## src/rtl/recip_pkg.sv

```systemverilog
// Shared types and default widths for the reciprocal frequency counter.
//   gate_state_e : gate generator FSM encoding
//   N_W_DEF      : period / edge count width
//   TO_W_DEF     : timeout counter width
package recip_pkg;

    localparam int unsigned N_W_DEF  = 16;
    localparam int unsigned TO_W_DEF = 32;

    typedef enum logic [1:0] {
        ST_IDLE    = 2'd0,
        ST_ARM     = 2'd1,
        ST_GATE    = 2'd2,
        ST_HOLDOFF = 2'd3
    } gate_state_e;

endpackage

```

## src/rtl/sig_edge_sync.sv

```systemverilog
// Brings an asynchronous input into the ref_clk domain and flags its rising edges.
//   ref_clk : reference clock
//   reset   : synchronous, active-low
//   sig_in  : asynchronous input
//   rise_c  : one-cycle pulse per rising edge of sig_in (combinational from flops)
module sig_edge_sync (
    input  logic ref_clk,
    input  logic reset,
    input  logic sig_in,
    output logic rise_c
);

    logic s1_q;
    logic s2_q;
    logic s3_q;

    // Two synchroniser stages plus one history stage for edge detection.
    always_ff @(posedge ref_clk) begin
        if (!reset) begin
            s1_q <= 1'b0;
            s2_q <= 1'b0;
            s3_q <= 1'b0;
        end else begin
            s1_q <= sig_in;
            s2_q <= s1_q;
            s3_q <= s2_q;
        end
    end

    assign rise_c = s2_q & ~s3_q;

endmodule

```

## src/rtl/recip_gate_gen.sv

```systemverilog
// Gate window generator for the reciprocal frequency counter. The gate opens on
// a rising edge of sig_in and closes after n_periods further rising edges, so the
// downstream counter integrates ref_clk over whole input periods.
//   ref_clk     : reference clock
//   reset       : synchronous, active-low
//   sig_in      : signal under test (asynchronous)
//   start       : request one measurement (sampled in IDLE only)
//   auto_rearm  : re-arm after holdoff instead of returning to IDLE
//   n_periods   : input periods per gate, captured at start (0 means 1)
//   sample_gate : measurement window (registered)
//   busy        : high whenever not IDLE
//   done        : one-cycle pulse on normal gate close
//   timeout     : one-cycle pulse on dead-input abort
//   edge_count  : rises counted in current/last gate
module recip_gate_gen
    import recip_pkg::*;
#(
    parameter int unsigned N_W         = N_W_DEF,
    parameter int unsigned TO_W        = TO_W_DEF,
    parameter int unsigned TIMEOUT_CYC = 100000000,
    parameter int unsigned HOLDOFF_CYC = 4
) (
    input  logic           ref_clk,
    input  logic           reset,
    input  logic           sig_in,
    input  logic           start,
    input  logic           auto_rearm,
    input  logic [N_W-1:0] n_periods,
    output logic           sample_gate,
    output logic           busy,
    output logic           done,
    output logic           timeout,
    output logic [N_W-1:0] edge_count
);

    localparam int unsigned HO_W = (HOLDOFF_CYC > 2) ? $clog2(HOLDOFF_CYC) : 1;

    localparam logic [TO_W-1:0] TO_LAST = TO_W'(TIMEOUT_CYC - 32'd1);
    localparam logic [HO_W-1:0] HO_LAST = HO_W'(HOLDOFF_CYC - 32'd1);

    gate_state_e     state_q;
    gate_state_e     state_d;
    logic [N_W-1:0]  n_lat_q;
    logic [N_W-1:0]  n_lat_d;
    logic [N_W-1:0]  edge_q;
    logic [N_W-1:0]  edge_d;
    logic [TO_W-1:0] to_q;
    logic [TO_W-1:0] to_d;
    logic [HO_W-1:0] hold_q;
    logic [HO_W-1:0] hold_d;
    logic            gate_q;
    logic            gate_d;
    logic            busy_q;
    logic            done_q;
    logic            done_d;
    logic            timeout_q;
    logic            timeout_d;

    logic            rise_c;
    logic            to_last_c;
    logic [N_W:0]    edge_plus_c;
    logic [N_W-1:0]  edge_sat_c;
    logic            last_edge_c;

    sig_edge_sync u_sync (
        .ref_clk (ref_clk),
        .reset   (reset),
        .sig_in  (sig_in),
        .rise_c  (rise_c)
    );

    // Edge count arithmetic is one bit wider so the close compare is exact even at all-ones.
    assign edge_plus_c = {1'b0, edge_q} + (N_W + 1)'(1);
    assign edge_sat_c  = (&edge_q) ? edge_q : edge_plus_c[N_W-1:0];
    assign last_edge_c = (edge_plus_c == {1'b0, n_lat_q});
    assign to_last_c   = (to_q == TO_LAST);

    // Next-state and registered-output logic; a rise always beats the timeout terminal count.
    always_comb begin
        state_d   = state_q;
        n_lat_d   = n_lat_q;
        edge_d    = edge_q;
        to_d      = to_q;
        hold_d    = hold_q;
        gate_d    = gate_q;
        done_d    = 1'b0;
        timeout_d = 1'b0;

        case (state_q)
            ST_IDLE: begin
                if (start) begin
                    n_lat_d = (n_periods == '0) ? N_W'(1) : n_periods;
                    to_d    = '0;
                    state_d = ST_ARM;
                end
            end

            ST_ARM: begin
                if (rise_c) begin
                    gate_d  = 1'b1;
                    edge_d  = '0;
                    to_d    = '0;
                    state_d = ST_GATE;
                end else if (to_last_c) begin
                    timeout_d = 1'b1;
                    hold_d    = '0;
                    state_d   = ST_HOLDOFF;
                end else begin
                    to_d = to_q + TO_W'(1);
                end
            end

            ST_GATE: begin
                if (rise_c) begin
                    edge_d = edge_sat_c;
                    to_d   = '0;
                    if (last_edge_c) begin
                        gate_d  = 1'b0;
                        done_d  = 1'b1;
                        hold_d  = '0;
                        state_d = ST_HOLDOFF;
                    end
                end else if (to_last_c) begin
                    gate_d    = 1'b0;
                    timeout_d = 1'b1;
                    hold_d    = '0;
                    state_d   = ST_HOLDOFF;
                end else begin
                    to_d = to_q + TO_W'(1);
                end
            end

            ST_HOLDOFF: begin
                // Gate stays low here so the counter can latch its result.
                if (hold_q == HO_LAST) begin
                    to_d    = '0;
                    state_d = auto_rearm ? ST_ARM : ST_IDLE;
                end else begin
                    hold_d = hold_q + HO_W'(1);
                end
            end

            default: begin
                state_d = ST_IDLE;
                gate_d  = 1'b0;
            end
        endcase
    end

    // State and datapath registers.
    always_ff @(posedge ref_clk) begin
        if (!reset) begin
            state_q   <= ST_IDLE;
            n_lat_q   <= '0;
            edge_q    <= '0;
            to_q      <= '0;
            hold_q    <= '0;
            gate_q    <= 1'b0;
            busy_q    <= 1'b0;
            done_q    <= 1'b0;
            timeout_q <= 1'b0;
        end else begin
            state_q   <= state_d;
            n_lat_q   <= n_lat_d;
            edge_q    <= edge_d;
            to_q      <= to_d;
            hold_q    <= hold_d;
            gate_q    <= gate_d;
            busy_q    <= (state_d != ST_IDLE);
            done_q    <= done_d;
            timeout_q <= timeout_d;
        end
    end

    assign sample_gate = gate_q;
    assign busy        = busy_q;
    assign done        = done_q;
    assign timeout     = timeout_q;
    assign edge_count  = edge_q;

endmodule

```

## config.mk

```make
export PLATFORM = ihp-sg13g2
export DESIGN_NAME = recip_gate_gen
export DESIGN_NICKNAME = d
export VERILOG_FILES = /design/src/rtl/recip_pkg.sv /design/src/rtl/sig_edge_sync.sv /design/src/rtl/recip_gate_gen.sv
export SDC_FILE = /design/constraint.sdc
export NUM_CORES = 1
export LEC_CHECK = 0
export CAP_MARGIN = 10
export CORE_MARGIN = 18
export CORE_UTILIZATION = 30
export CTS_CLUSTER_SIZE = 7
export DETAILED_ROUTE_END_ITERATION = 16
export DONT_BUFFER_PORTS = 1
export PLACE_DENSITY_LB_ADDON = 0.12
export REMOVE_ABC_BUFFERS = 1
export SLEW_MARGIN = 0
export SYNTH_ARGS = -nofsm -noshare
export SYNTH_HDL_FRONTEND = slang
export SYNTH_SLANG_ARGS = --single-unit
```

## constraint.sdc

```tcl
create_clock -name ref_clk -period 2.3 [get_ports ref_clk]
set_clock_uncertainty 0.1 [all_clocks]
set_input_delay 0.115 -clock ref_clk [delete_from_list [all_inputs] [get_ports ref_clk]]
set_output_delay 0.115 -clock ref_clk [all_outputs]
set_load 0.05 [all_outputs]
```

==> results of run 1 <==
==> cell families (layout without fill, tap and decap cells) <==
kind of cell              count (synthesis)  after routing  share of synthesized area
and+or+nand+nor                         259            259                      0.293
AOI/OAI and AO/OA                        92             92                      0.110
DFF                                      75             75                      0.455
buffers and inverters                    63            106                     0.0636
xor gates and xnor gates                 38             38                     0.0683
muxes                                     4              4                    0.00898
other                                     1             75                   0.000898
==> critical path: cells and delay by family (launching register included) <==
family | cells | cell delay [ns]
flops | 1 | 0.34
compound gates | 4 | 0.51
buf+inv | 2 | 0.45
simple gates | 3 | 0.44
==> cell usage in the layout, fill, tap and decap left out, types with 2 or more instances in the layout <==
cell	count
a21o_1	4
a21oi_1	46
a221oi_1	4
a22oi_1	9
and2_1	15
and3_1	10
and4_1	11
buf_1	41
buf_16	16
dfrbpq_1	75
dlygate4sd3_1	22
inv_1	25
mux2_1	4
nand2_1	60
nand2b_1	8
nand3_1	18
nand3b_1	9
nand4_1	13
nor2_1	60
nor2b_1	13
nor3_1	19
nor4_1	12
nor4_2	3
o21ai_1	28
or2_1	3
or4_1	2
tiehi	75
xnor2_1	18
xor2_1	20
==> stage by stage <==
step / cells / hold WS (ns)
after global routing: 649 / 0.0665
final: 649 / 0.0558
after CTS: 647 / 0.0438
after detailed placement: 603 / 0.109
after floorplan: 563 / 0.0996
after global placement: 603 / 0.109
==> final cells by class <==
class | instances | share of cell area
Clock inverter | 5 | 0.00282
Inverter | 20 | 0.0113
Multi-Input combinational cell | 393 | 0.402
Sequential cell | 75 | 0.381
Clock buffer | 17 | 0.0776
Tie cell | 75 | 0.0564
Timing Repair Buffer | 64 | 0.0690
==> worst paths after layout <==
check	startpoint	slack [ns]	depth (start not counted)	end
min	start	0.06	4	state_q[0]$_SDFF_PN0_
min reg2reg	u_sync.s1_q$_SDFF_PN0_	0.16	1	u_sync.s2_q$_SDFF_PN0_
max	edge_count[9]$_SDFFE_PN0P_	0.33	9	edge_count[3]$_SDFFE_PN0P_
max reg2reg	edge_count[9]$_SDFFE_PN0P_	0.33	9	edge_count[3]$_SDFFE_PN0P_
==> power groups by stage <==
stage	Clock [mW]	Sequential (mW)	Combinational (mW)
final	1.49	1.83	0.157
after global routing	1.58	1.83	0.178
after CTS	1.54	1.83	0.156
after detailed placement	0	1.84	0.128
after global placement	0	1.84	0.128
after floorplan	0	1.84	0.0910
==> flip-flops by register name (all words and copies together) (netlist names) <==
| register | cells |
|---|---|
| busy | 1 |
| done | 1 |
| edge_count | 16 |
| hold_q | 2 |
| n_lat_q | 16 |
| sample_gate | 1 |
| state_q | 2 |
| timeout | 1 |
| to_q | 32 |
| u_sync.s1_q | 1 |
| u_sync.s2_q | 1 |
| u_sync.s3_q | 1 |
==> per-layer routing <==
metal,up-vias,part of all wire,track usage
Metal5,-,0.00025,0
Metal4,2,0.025,0
Metal3,75,0.43,0.0880
Metal2,1697,0.54,0.145
Metal1,2028,-,-
==> repair_timing <==
| item | CTS | global route |
|---|---|---|
| hold buffers | 22 | 0 |
| setup buffers | 0 | 0 |
| hold endpoints to repair | 32 | 0 |
| resized for setup | 0 | 0 |
==> flow_summary.yaml, run 1 <==
power_and_ir_drop:
  peakVddDrop_mv: 3.09
  p_int_mw: 2.91
  p_sw_uw: 562
  seq_power_share: 0.526
  p_clk_frac: 0.429
  p_total_mw: 3.48
  combPwrFrac: 0.045
  p_leak_nw: 1100
  swShare: 0.162
  powerDensity_nw_per_um2: 360
die:
  n_tap_cell: 0
  fp.dieH_um: 200
  pin_count: 41
  die_w_um: 200
  core_area_um2: 26600
  initial_core_util: 0.304
  rows: 43
  dieArea_um2: 40000
synthesis:
  netlist_area_um2: 8080
  yosysUniqueCellTypes: 34
  synthFlopType: "dfrbpq_1"
  yosys.area.top_type: "dfrbpq_1"
  ys_seq_area_frac: 0.455
  synth_warnings: 1
  synth.most_common_cell: "dfrbpq_1"
  syn_inst: 532
  synth_top_area_frac: 0.455
  syn_avg_cell_area_um2: 15.2
  synth_seq_cells: 75
  ys_top_cells_by_count: "dfrbpq_1 (75), nand2_1 (60), nor2_1 (60)"
  synth.area.top_cells: "dfrbpq_1 (45%), nand2_1 (5.4%), nor2_1 (5.4%)"
run_status:
  violations: "max-fanout violations"
  status: "complete, but fails checks"
timing:
  setup_slack_ns: 0.331
  post-route-min-period_ns: 1.97
  rsz0062_at_grt: "false"
  period_share: 0.856
  worst_pin_slew_ns: 0.396
  drv_fanout: 1
  setup_violations: 0
  clock.fmax_mhz: 508
  slew_viol_final: 0
  tns_ns: 0
  relSlewSlack: 0.842
  hold_violations: 0
cells_and_area:
  area_growth_pct: 19.5
  nNetsFinal: 667
  fill_cells: 1722
  fin_area_um2: 9650
  drive_gt1_frac: 0.0370
  antennaDiodeCount: 0
  fin_util: 0.363
  ff_latch_area_um2: 3670
  multi_input_area_um2: 3880
global_route:
  track_usage: 0.0567
  gr-total-overflow: 0
  antenna_found_initial: 0
  grt_pass1_wl_mm: 25.2
  grt_pass1_vias: 3786
  grt_max_degree: 17
routing:
  routedWlPerCell_um: 25.0
  ant_nets: 0
  wl_metal4_um: 408
  wl_metal3_mm: 7.02
  drtIter0Drc: 218
  drc: 0
  routedLengthmetal2_mm: 8.78
  drtPass1Iterations: 4
  wl_mm: 16.2
  vias_per_cell: 5.86
  num_vias: 3802
clocking:
  cts_tree: "built"
  cts_max_path_buffers: 2
  cts_sinks: 75
  numCtsBuffers: 17
  cts-root-buf: "buf_8"
  cts_max_level: 4
  clk_pin_slew_worst_paths_ns: 0.03
  clock_latency_ns: 0.30
critical_path:
  max_stage_delay_ns: 0.34
  cp_cell_sequence: "buf_1 -> nand3_1 -> nor4_2 -> a21oi_1 -> o21ai_1 -> buf_1 -> a21o_1 -> a22oi_1 -> nor2_1"
  setup.worst_path.start_class: "flip-flop"
  path_class: "reg2reg"
  cp_slowest_cell: "dfrbpq_1"
  timing.critical_path.mode_cell: "buf_1"
  crit_required_ns: 2.37
  cp_max_fo: 8
  endpoint_kind: "flip-flop"
  critical_path_arrival_ns: 2.04
place:
  dp_hpwl_mm: 12.2
  place.gp.congestion: 0.439
  io_buffers: 0
  post-place-ws_ns: 0.346
  place_area_um2: 8500
worst_hold_path:
  hold_class: "in2reg"
run:
  cap_violations: 0
Note: power is estimated with default switching activity, not from simulation.
==> run 2, diff against run 1 <==
--- a/config.mk
+++ b/config.mk
@@ -7,12 +7,13 @@
 export LEC_CHECK = 0
 export CAP_MARGIN = 10
 export CORE_MARGIN = 18
-export CORE_UTILIZATION = 30
+export CORE_UTILIZATION = 25
 export CTS_CLUSTER_SIZE = 7
 export DETAILED_ROUTE_END_ITERATION = 16
 export DONT_BUFFER_PORTS = 1
 export PLACE_DENSITY_LB_ADDON = 0.12
 export REMOVE_ABC_BUFFERS = 1
+export SETUP_SLACK_MARGIN = 0.3
 export SLEW_MARGIN = 0
 export SYNTH_ARGS = -nofsm -noshare
 export SYNTH_HDL_FRONTEND = slang
==> run 2 against run 1 <==
The run still ends with max-fanout violations unresolved. Die area rose by 16%. Power rose by 0.18%. Sequential share of layout area fell by 0.20 points. Via count barely moved. Global-route usage fell by 0.71 points. Final area rose by 0.53%. Critical endpoint is now sample_gate$_SDFFE_PN0P_. Largest cell class unchanged.
==> flow_summary.yaml, run 2 (same netlist as run 1, synthesis figures left out) <==
global_route:
  track_usage: 0.0495
  gr-total-overflow: 0
  grt_max_degree: 17
  grt_pass1_vias: 3862
  grt_pass1_wl_mm: 25.6
  antenna_found_initial: 0
cells_and_area:
  fill_cells: 2177
  drive_gt1_frac: 0.0475
  final_cells: 653
  mostFrequentLayoutCells: "dfrbpq_1 (75), tiehi (75), nand2_1 (60), nor2_1 (60), a21oi_1 (45)"
  ff_latch_area_um2: 3670
  nNetsFinal: 671
  area_growth_pct: 20.1
  largest_reg_flops: 32
  multi_input_area_um2: 3910
  largest-register: "to_q"
  antennaDiodeCount: 0
  fin_util: 0.304
timing:
  rsz0062_at_grt: "false"
  relSlewSlack: 0.822
  hold_violations: 0
  worst_pin_slew_ns: 0.446
  slew_viol_final: 0
  drv_fanout: 1
  setup_slack_ns: 0.444
  clock.fmax_mhz: 539
  period_share: 0.807
  post-route-min-period_ns: 1.86
  setup_violations: 0
  tns_ns: 0
routing:
  wl_metal3_mm: 7.77
  num_vias: 3800
  wl_metal4_um: 70
  ant_nets: 0
  routedLengthmetal2_mm: 8.72
  wl_mm: 16.6
  vias_per_cell: 5.82
  top_layer: "Metal4"
  routedWlPerCell_um: 25.4
  drtPass1Iterations: 4
  drtIter0Drc: 170
  drc: 0
clocking:
  cts_max_level: 4
  numCtsBuffers: 17
  cts_tree: "built"
  cts_max_path_buffers: 2
  cts_sinks: 75
  clock_latency_ns: 0.30
  cts-root-buf: "buf_8"
  clk_pin_slew_worst_paths_ns: 0.03
critical_path:
  cp_slowest_cell: "dfrbpq_1"
  cp_max_fo: 8
  crit_required_ns: 2.38
  critical_path_arrival_ns: 1.94
  cp_cell_sequence: "nand4_1 -> buf_2 -> buf_1 -> nor2_2 -> nand3_1 -> a221oi_1 -> and4_1 -> nand3_1 -> a21o_1"
  path_class: "reg2reg"
  endpoint_kind: "flip-flop"
  max_stage_delay_ns: 0.24
  setup.worst_path.start_class: "flip-flop"
  timing.critical_path.mode_cell: "nand3_1"
power_and_ir_drop:
  p_total_mw: 3.48
  p_leak_nw: 1420
  powerDensity_nw_per_um2: 359
  peakVddDrop_mv: 6.45
die:
  n_tap_cell: 0
  dieArea_um2: 46600
  initial_core_util: 0.253
  rows: 47
  die_w_um: 216
  fp.dieH_um: 216
  core_area_um2: 31900
  pin_count: 41
run:
  cap_violations: 0
place:
  dp_cells: 606
  place.gp.congestion: 0.445
  dp_hpwl_mm: 12.8
  io_buffers: 0
  post-place-ws_ns: 0.384
run_status:
  violations: "max-fanout violations"
  status: "complete, but fails checks"
worst_hold_path:
  hold_class: "in2reg"
==> run 2: cell types whose count changed in the layout (fill, tap and decap cells not counted), sizes merged <==
cell / change
buf: +6
dlygate4sd3: -2
==> run 2: worst paths after layout <==
kind | from | endpoint | slack, ns | cells after the start
worst min register to register | u_sync.s1_q$_SDFF_PN0_ | u_sync.s2_q$_SDFF_PN0_ | 0.16 | 1
worst min-delay path | start | to_q[0]$_SDFFE_PN0P_ | 0.07 | 5
worst max register to register | edge_count[3]$_SDFFE_PN0P_ | sample_gate$_SDFFE_PN0P_ | 0.44 | 9
worst max-delay path | edge_count[3]$_SDFFE_PN0P_ | sample_gate$_SDFFE_PN0P_ | 0.44 | 9
==> run 2: through the flow <==
stage | cell area (um2) | hold slack, ns
global placement | 8530 | 0.110
detailed placement | 8530 | 0.109
global route | 9710 | 0.0787
finish | 9710 | 0.0686
CTS | 9630 | 0.0557
floorplan | 8210 | 0.0996
==> run 2: repair_timing <==
action / in CTS / in global routing
resized for setup: 0 / 4
endpoints found under the setup margin: 0 / 19
setup buffers: 0 / 3
hold buffers: 20 / 0
endpoints found under the hold margin: 34 / 0
==> run 2: power by group <==
group	switching (mW)	internal, mW
Clock	0.449	1.05
Sequential	0.0260	1.80
Combinational	0.0943	0.0627
Total	0.569	2.91
==> run 2: area by class of cell <==
cell class / count / area share
tie cells: 75 / 0.0561
inverters: 20 / 0.0112
multi-input cells: 393 / 0.403
repair buffers: 68 / 0.0710
flip-flops and latches: 75 / 0.379
clock buffers: 17 / 0.0772
clock inverters: 5 / 0.00280
==> run 2: worst max-delay path, delay by kind of cell, from the launching register on <==
| kind | cells | cell delay (ns) |
|---|---|---|
| AO/OA/AOI/OAI | 2 | 0.33 |
| buffers and inverters | 2 | 0.31 |
| flip-flops | 1 | 0.24 |
| AND/OR/NAND/NOR | 5 | 0.77 |
==> run 2: metal layers <==
layer / up-vias / GRT usage
Metal3: 17 / 0.0849
Metal1: 2043 / -
Metal4: 0 / 0
Metal2: 1740 / 0.116
Metal5: - / 0
==> run 3, diff against run 2 <==
--- a/config.mk
+++ b/config.mk
@@ -5,6 +5,7 @@
 export SDC_FILE = /design/constraint.sdc
 export NUM_CORES = 1
 export LEC_CHECK = 0
+export ABC_AREA = 1
 export CAP_MARGIN = 10
 export CORE_MARGIN = 18
 export CORE_UTILIZATION = 25
==> constraint.sdc (replaced) <==
create_clock -name ref_clk -period 1.75 [get_ports ref_clk]
set_clock_uncertainty 0.1 [all_clocks]
set_input_delay 0.0875 -clock ref_clk [delete_from_list [all_inputs] [get_ports ref_clk]]
set_output_delay 0.0875 -clock ref_clk [all_outputs]
set_load 0.05 [all_outputs]
==> run 3 against run 2 <==
Register-to-register slack got worse by 0.72 ns. The run ends with max-fanout violations, negative setup slack unresolved. Critical path type unchanged. Final area rose by 19%. Clock-buffer cell count did not move. Non-clock buffer count rose by 182. Routed wire length rose by 7.5%. Combinational power rose to 3.3 times the previous value. Hold slack got worse by 0.033 ns. Core utilization rose by 7.7 points. Die area fell by 4.2%. First-iteration DRC count fell by 24%. Power rose by 43%. Critical path depth rose by 8.
==> flow_summary.yaml, run 3 <==
routing:
  routedWlPerCell_um: 20.3
  drtIter0Drc: 130
  drc: 0
  wl_mm: 17.8
  drtPass1Iterations: 4
  num_vias: 4294
  ant_nets: 0
  vias_per_cell: 4.90
critical_path:
  critical_path_arrival_ns: 2.11
  path_class: "reg2reg"
  crit_required_ns: 1.84
  max_stage_delay_ns: 0.20
  critical-path-top-delay-family: "simple AND/OR/NAND/NOR gates"
  setup.worst_path.start_class: "flip-flop"
  timing.critical_path.mode_cell: "nor3_2"
  worst-path-buf-inv: 5
  cp_max_fo: 2
  cp_slowest_cell: "dfrbpq_2"
  rrSetupSlack_ns: -0.27
  endpoint_kind: "flip-flop"
  cp_cell_sequence: "buf_8 -> nand3_1 -> nor3_2 -> nand4_1 -> buf_2 -> buf_1 -> nor3_2 -> buf_1 -> xnor2_1 -> xnor2_1 -> nor2b_2 -> buf_1 -> nand3_1 -> nor2_2 -> nor3_2 -> nor3_2 -> nor2b_1"
run:
  cap_violations: 0
synthesis:
  netlist_area_um2: 7680
  ys_top_cells_by_count: "nand2_1 (94), dfrbpq_1 (75), inv_1 (75)"
  synth.most_common_cell: "nand2_1"
  ys_seq_area_frac: 0.479
  yosysUniqueCellTypes: 32
  synth_top_area_frac: 0.479
  synth.area.top_cells: "dfrbpq_1 (48%), nand2_1 (8.9%), nor2_1 (5.8%)"
  yosys.area.top_type: "dfrbpq_1"
  syn_inst: 549
  synth_warnings: 1
  synthFlopType: "dfrbpq_1"
  syn_avg_cell_area_um2: 14.0
  synth_seq_cells: 75
power_and_ir_drop:
  p_leak_nw: 1230
  peakVddDrop_mv: 8.19
  powerDensity_nw_per_um2: 429
  p_total_mw: 4.97
cells_and_area:
  area_growth_pct: 50.8
  antennaDiodeCount: 0
  fill_cells: 2004
  fin_util: 0.381
  largest-register: "to_q"
  drive_gt1_frac: 0.221
  largest_reg_flops: 32
  final_common_cell: "buf_1"
  mostFrequentLayoutCells: "buf_1 (179), nand2_1 (75), tiehi (75)"
  nNetsFinal: 895
die:
  fp.dieH_um: 211
  pin_count: 41
  core_area_um2: 30400
  rows: 46
  die_w_um: 211
  n_tap_cell: 0
  dieArea_um2: 44600
  initial_core_util: 0.253
global_route:
  grt_pass1_vias: 4370
  grt_max_degree: 29
  antenna_found_initial: 1
  track_usage: 0.0539
  gr-total-overflow: 0
  grt_pass1_wl_mm: 27.4
timing:
  drv_fanout: 1
  hold_slack_ns: 0.0354
  clock.fmax_mhz: 494
  rsz0062_at_grt: "true"
  setup_violations: 45
  hold_violations: 0
  tns_ns: -7.37
  slew_viol_final: 0
  relSlewSlack: 0.853
  setup_slack_ns: -0.273
  worst_pin_slew_ns: 0.370
  post-route-min-period_ns: 2.02
  period_share: 1.16
worst_hold_path:
  hold_class: "in2reg"
clocking:
  numCtsBuffers: 17
  clk_pin_slew_worst_paths_ns: 0.03
  cts_tree: "built"
  cts-root-buf: "buf_8"
  cts_max_path_buffers: 2
  clock_latency_ns: 0.30
  cts_max_level: 4
  cts_sinks: 75
run_status:
  violations: "max-fanout violations, negative setup slack"
  status: "complete, but fails checks"
place:
  dp_hpwl_mm: 12.6
  place.gp.congestion: 0.471
  io_buffers: 0
-- run 3: worst reg2reg max path: cells and delay by family (launching register included) --
| family | cells | stage delay, ns |
|---|---|---|
| buf+inv | 5 | 0.42 |
| xor+xnor | 2 | 0.25 |
| simple gates | 10 | 0.94 |
| flops | 1 | 0.20 |
-- run 3: cell type report --
type	count	area [um2]	share of cell area
tie	75	544	0.0470
multi-input combinational	378	3780	0.326
sequential	75	3680	0.318
clock buffer	17	749	0.0647
timing repair buffer	250	2330	0.202
inverter	77	459	0.0397
clock inverter	5	27.2	0.00235
-- run 3: repair_timing --
item                                    4_1_cts  5_1_grt
endpoints found under the setup margin       55       57
setup buffers                                63       10
endpoints found under the hold margin        40        0
pin swaps                                    29       35
resized for setup                           105       61
hold buffers                                 19        0
-- run 3: per-layer routing --
| metal | wire (um) | vias to the layer above | track usage |
|---|---|---|---|
| Metal5 | 28 | - | 0 |
| Metal3 | 7700 | 58 | 0.0858 |
| Metal4 | 275 | 4 | 0 |
| Metal2 | 9800 | 1810 | 0.135 |
| Metal1 | - | 2422 | - |
-- run 3: kinds of logic (layout without fill, tap and decap cells) --
group,after synthesis,count (layout),synth area share
simple gates,286,286,0.315
xor+xnor,9,9,0.0170
other cells,1,75,0.000945
flops,75,75,0.479
buf+inv,95,349,0.0882
compound gates,83,83,0.100
-- run 3: through the flow --
stage                     std cells  area, um2  setup WS (ns)
after global routing            877      11600         -0.475
after CTS                       862      11200         -0.288
after global placement          757       9140         -0.346
after floorplan                 605       7970         -0.500
after detailed placement        758       9150         -0.363
final                           877      11600         -0.273
-- run 3: power by group --
group	total (mW)	internal [mW]	switching, mW
combinational	0.523	0.212	0.311
sequential	2.47	2.43	0.0402
clock	1.98	1.38	0.604
total	4.97	4.01	0.955
-- run 3: final timing paths --
check | start | endpoint | cells past startpoint
min | start | n_lat_q[14]$_SDFFE_PN0P_ | 2
max reg2reg | edge_count[0]$_SDFFE_PN0P_ | hold_q[1]$_SDFFE_PN0P_ | 17
min reg2reg | u_sync.s1_q$_SDFF_PN0_ | u_sync.s2_q$_SDFF_PN0_ | 2
max | edge_count[0]$_SDFFE_PN0P_ | hold_q[1]$_SDFFE_PN0P_ | 17
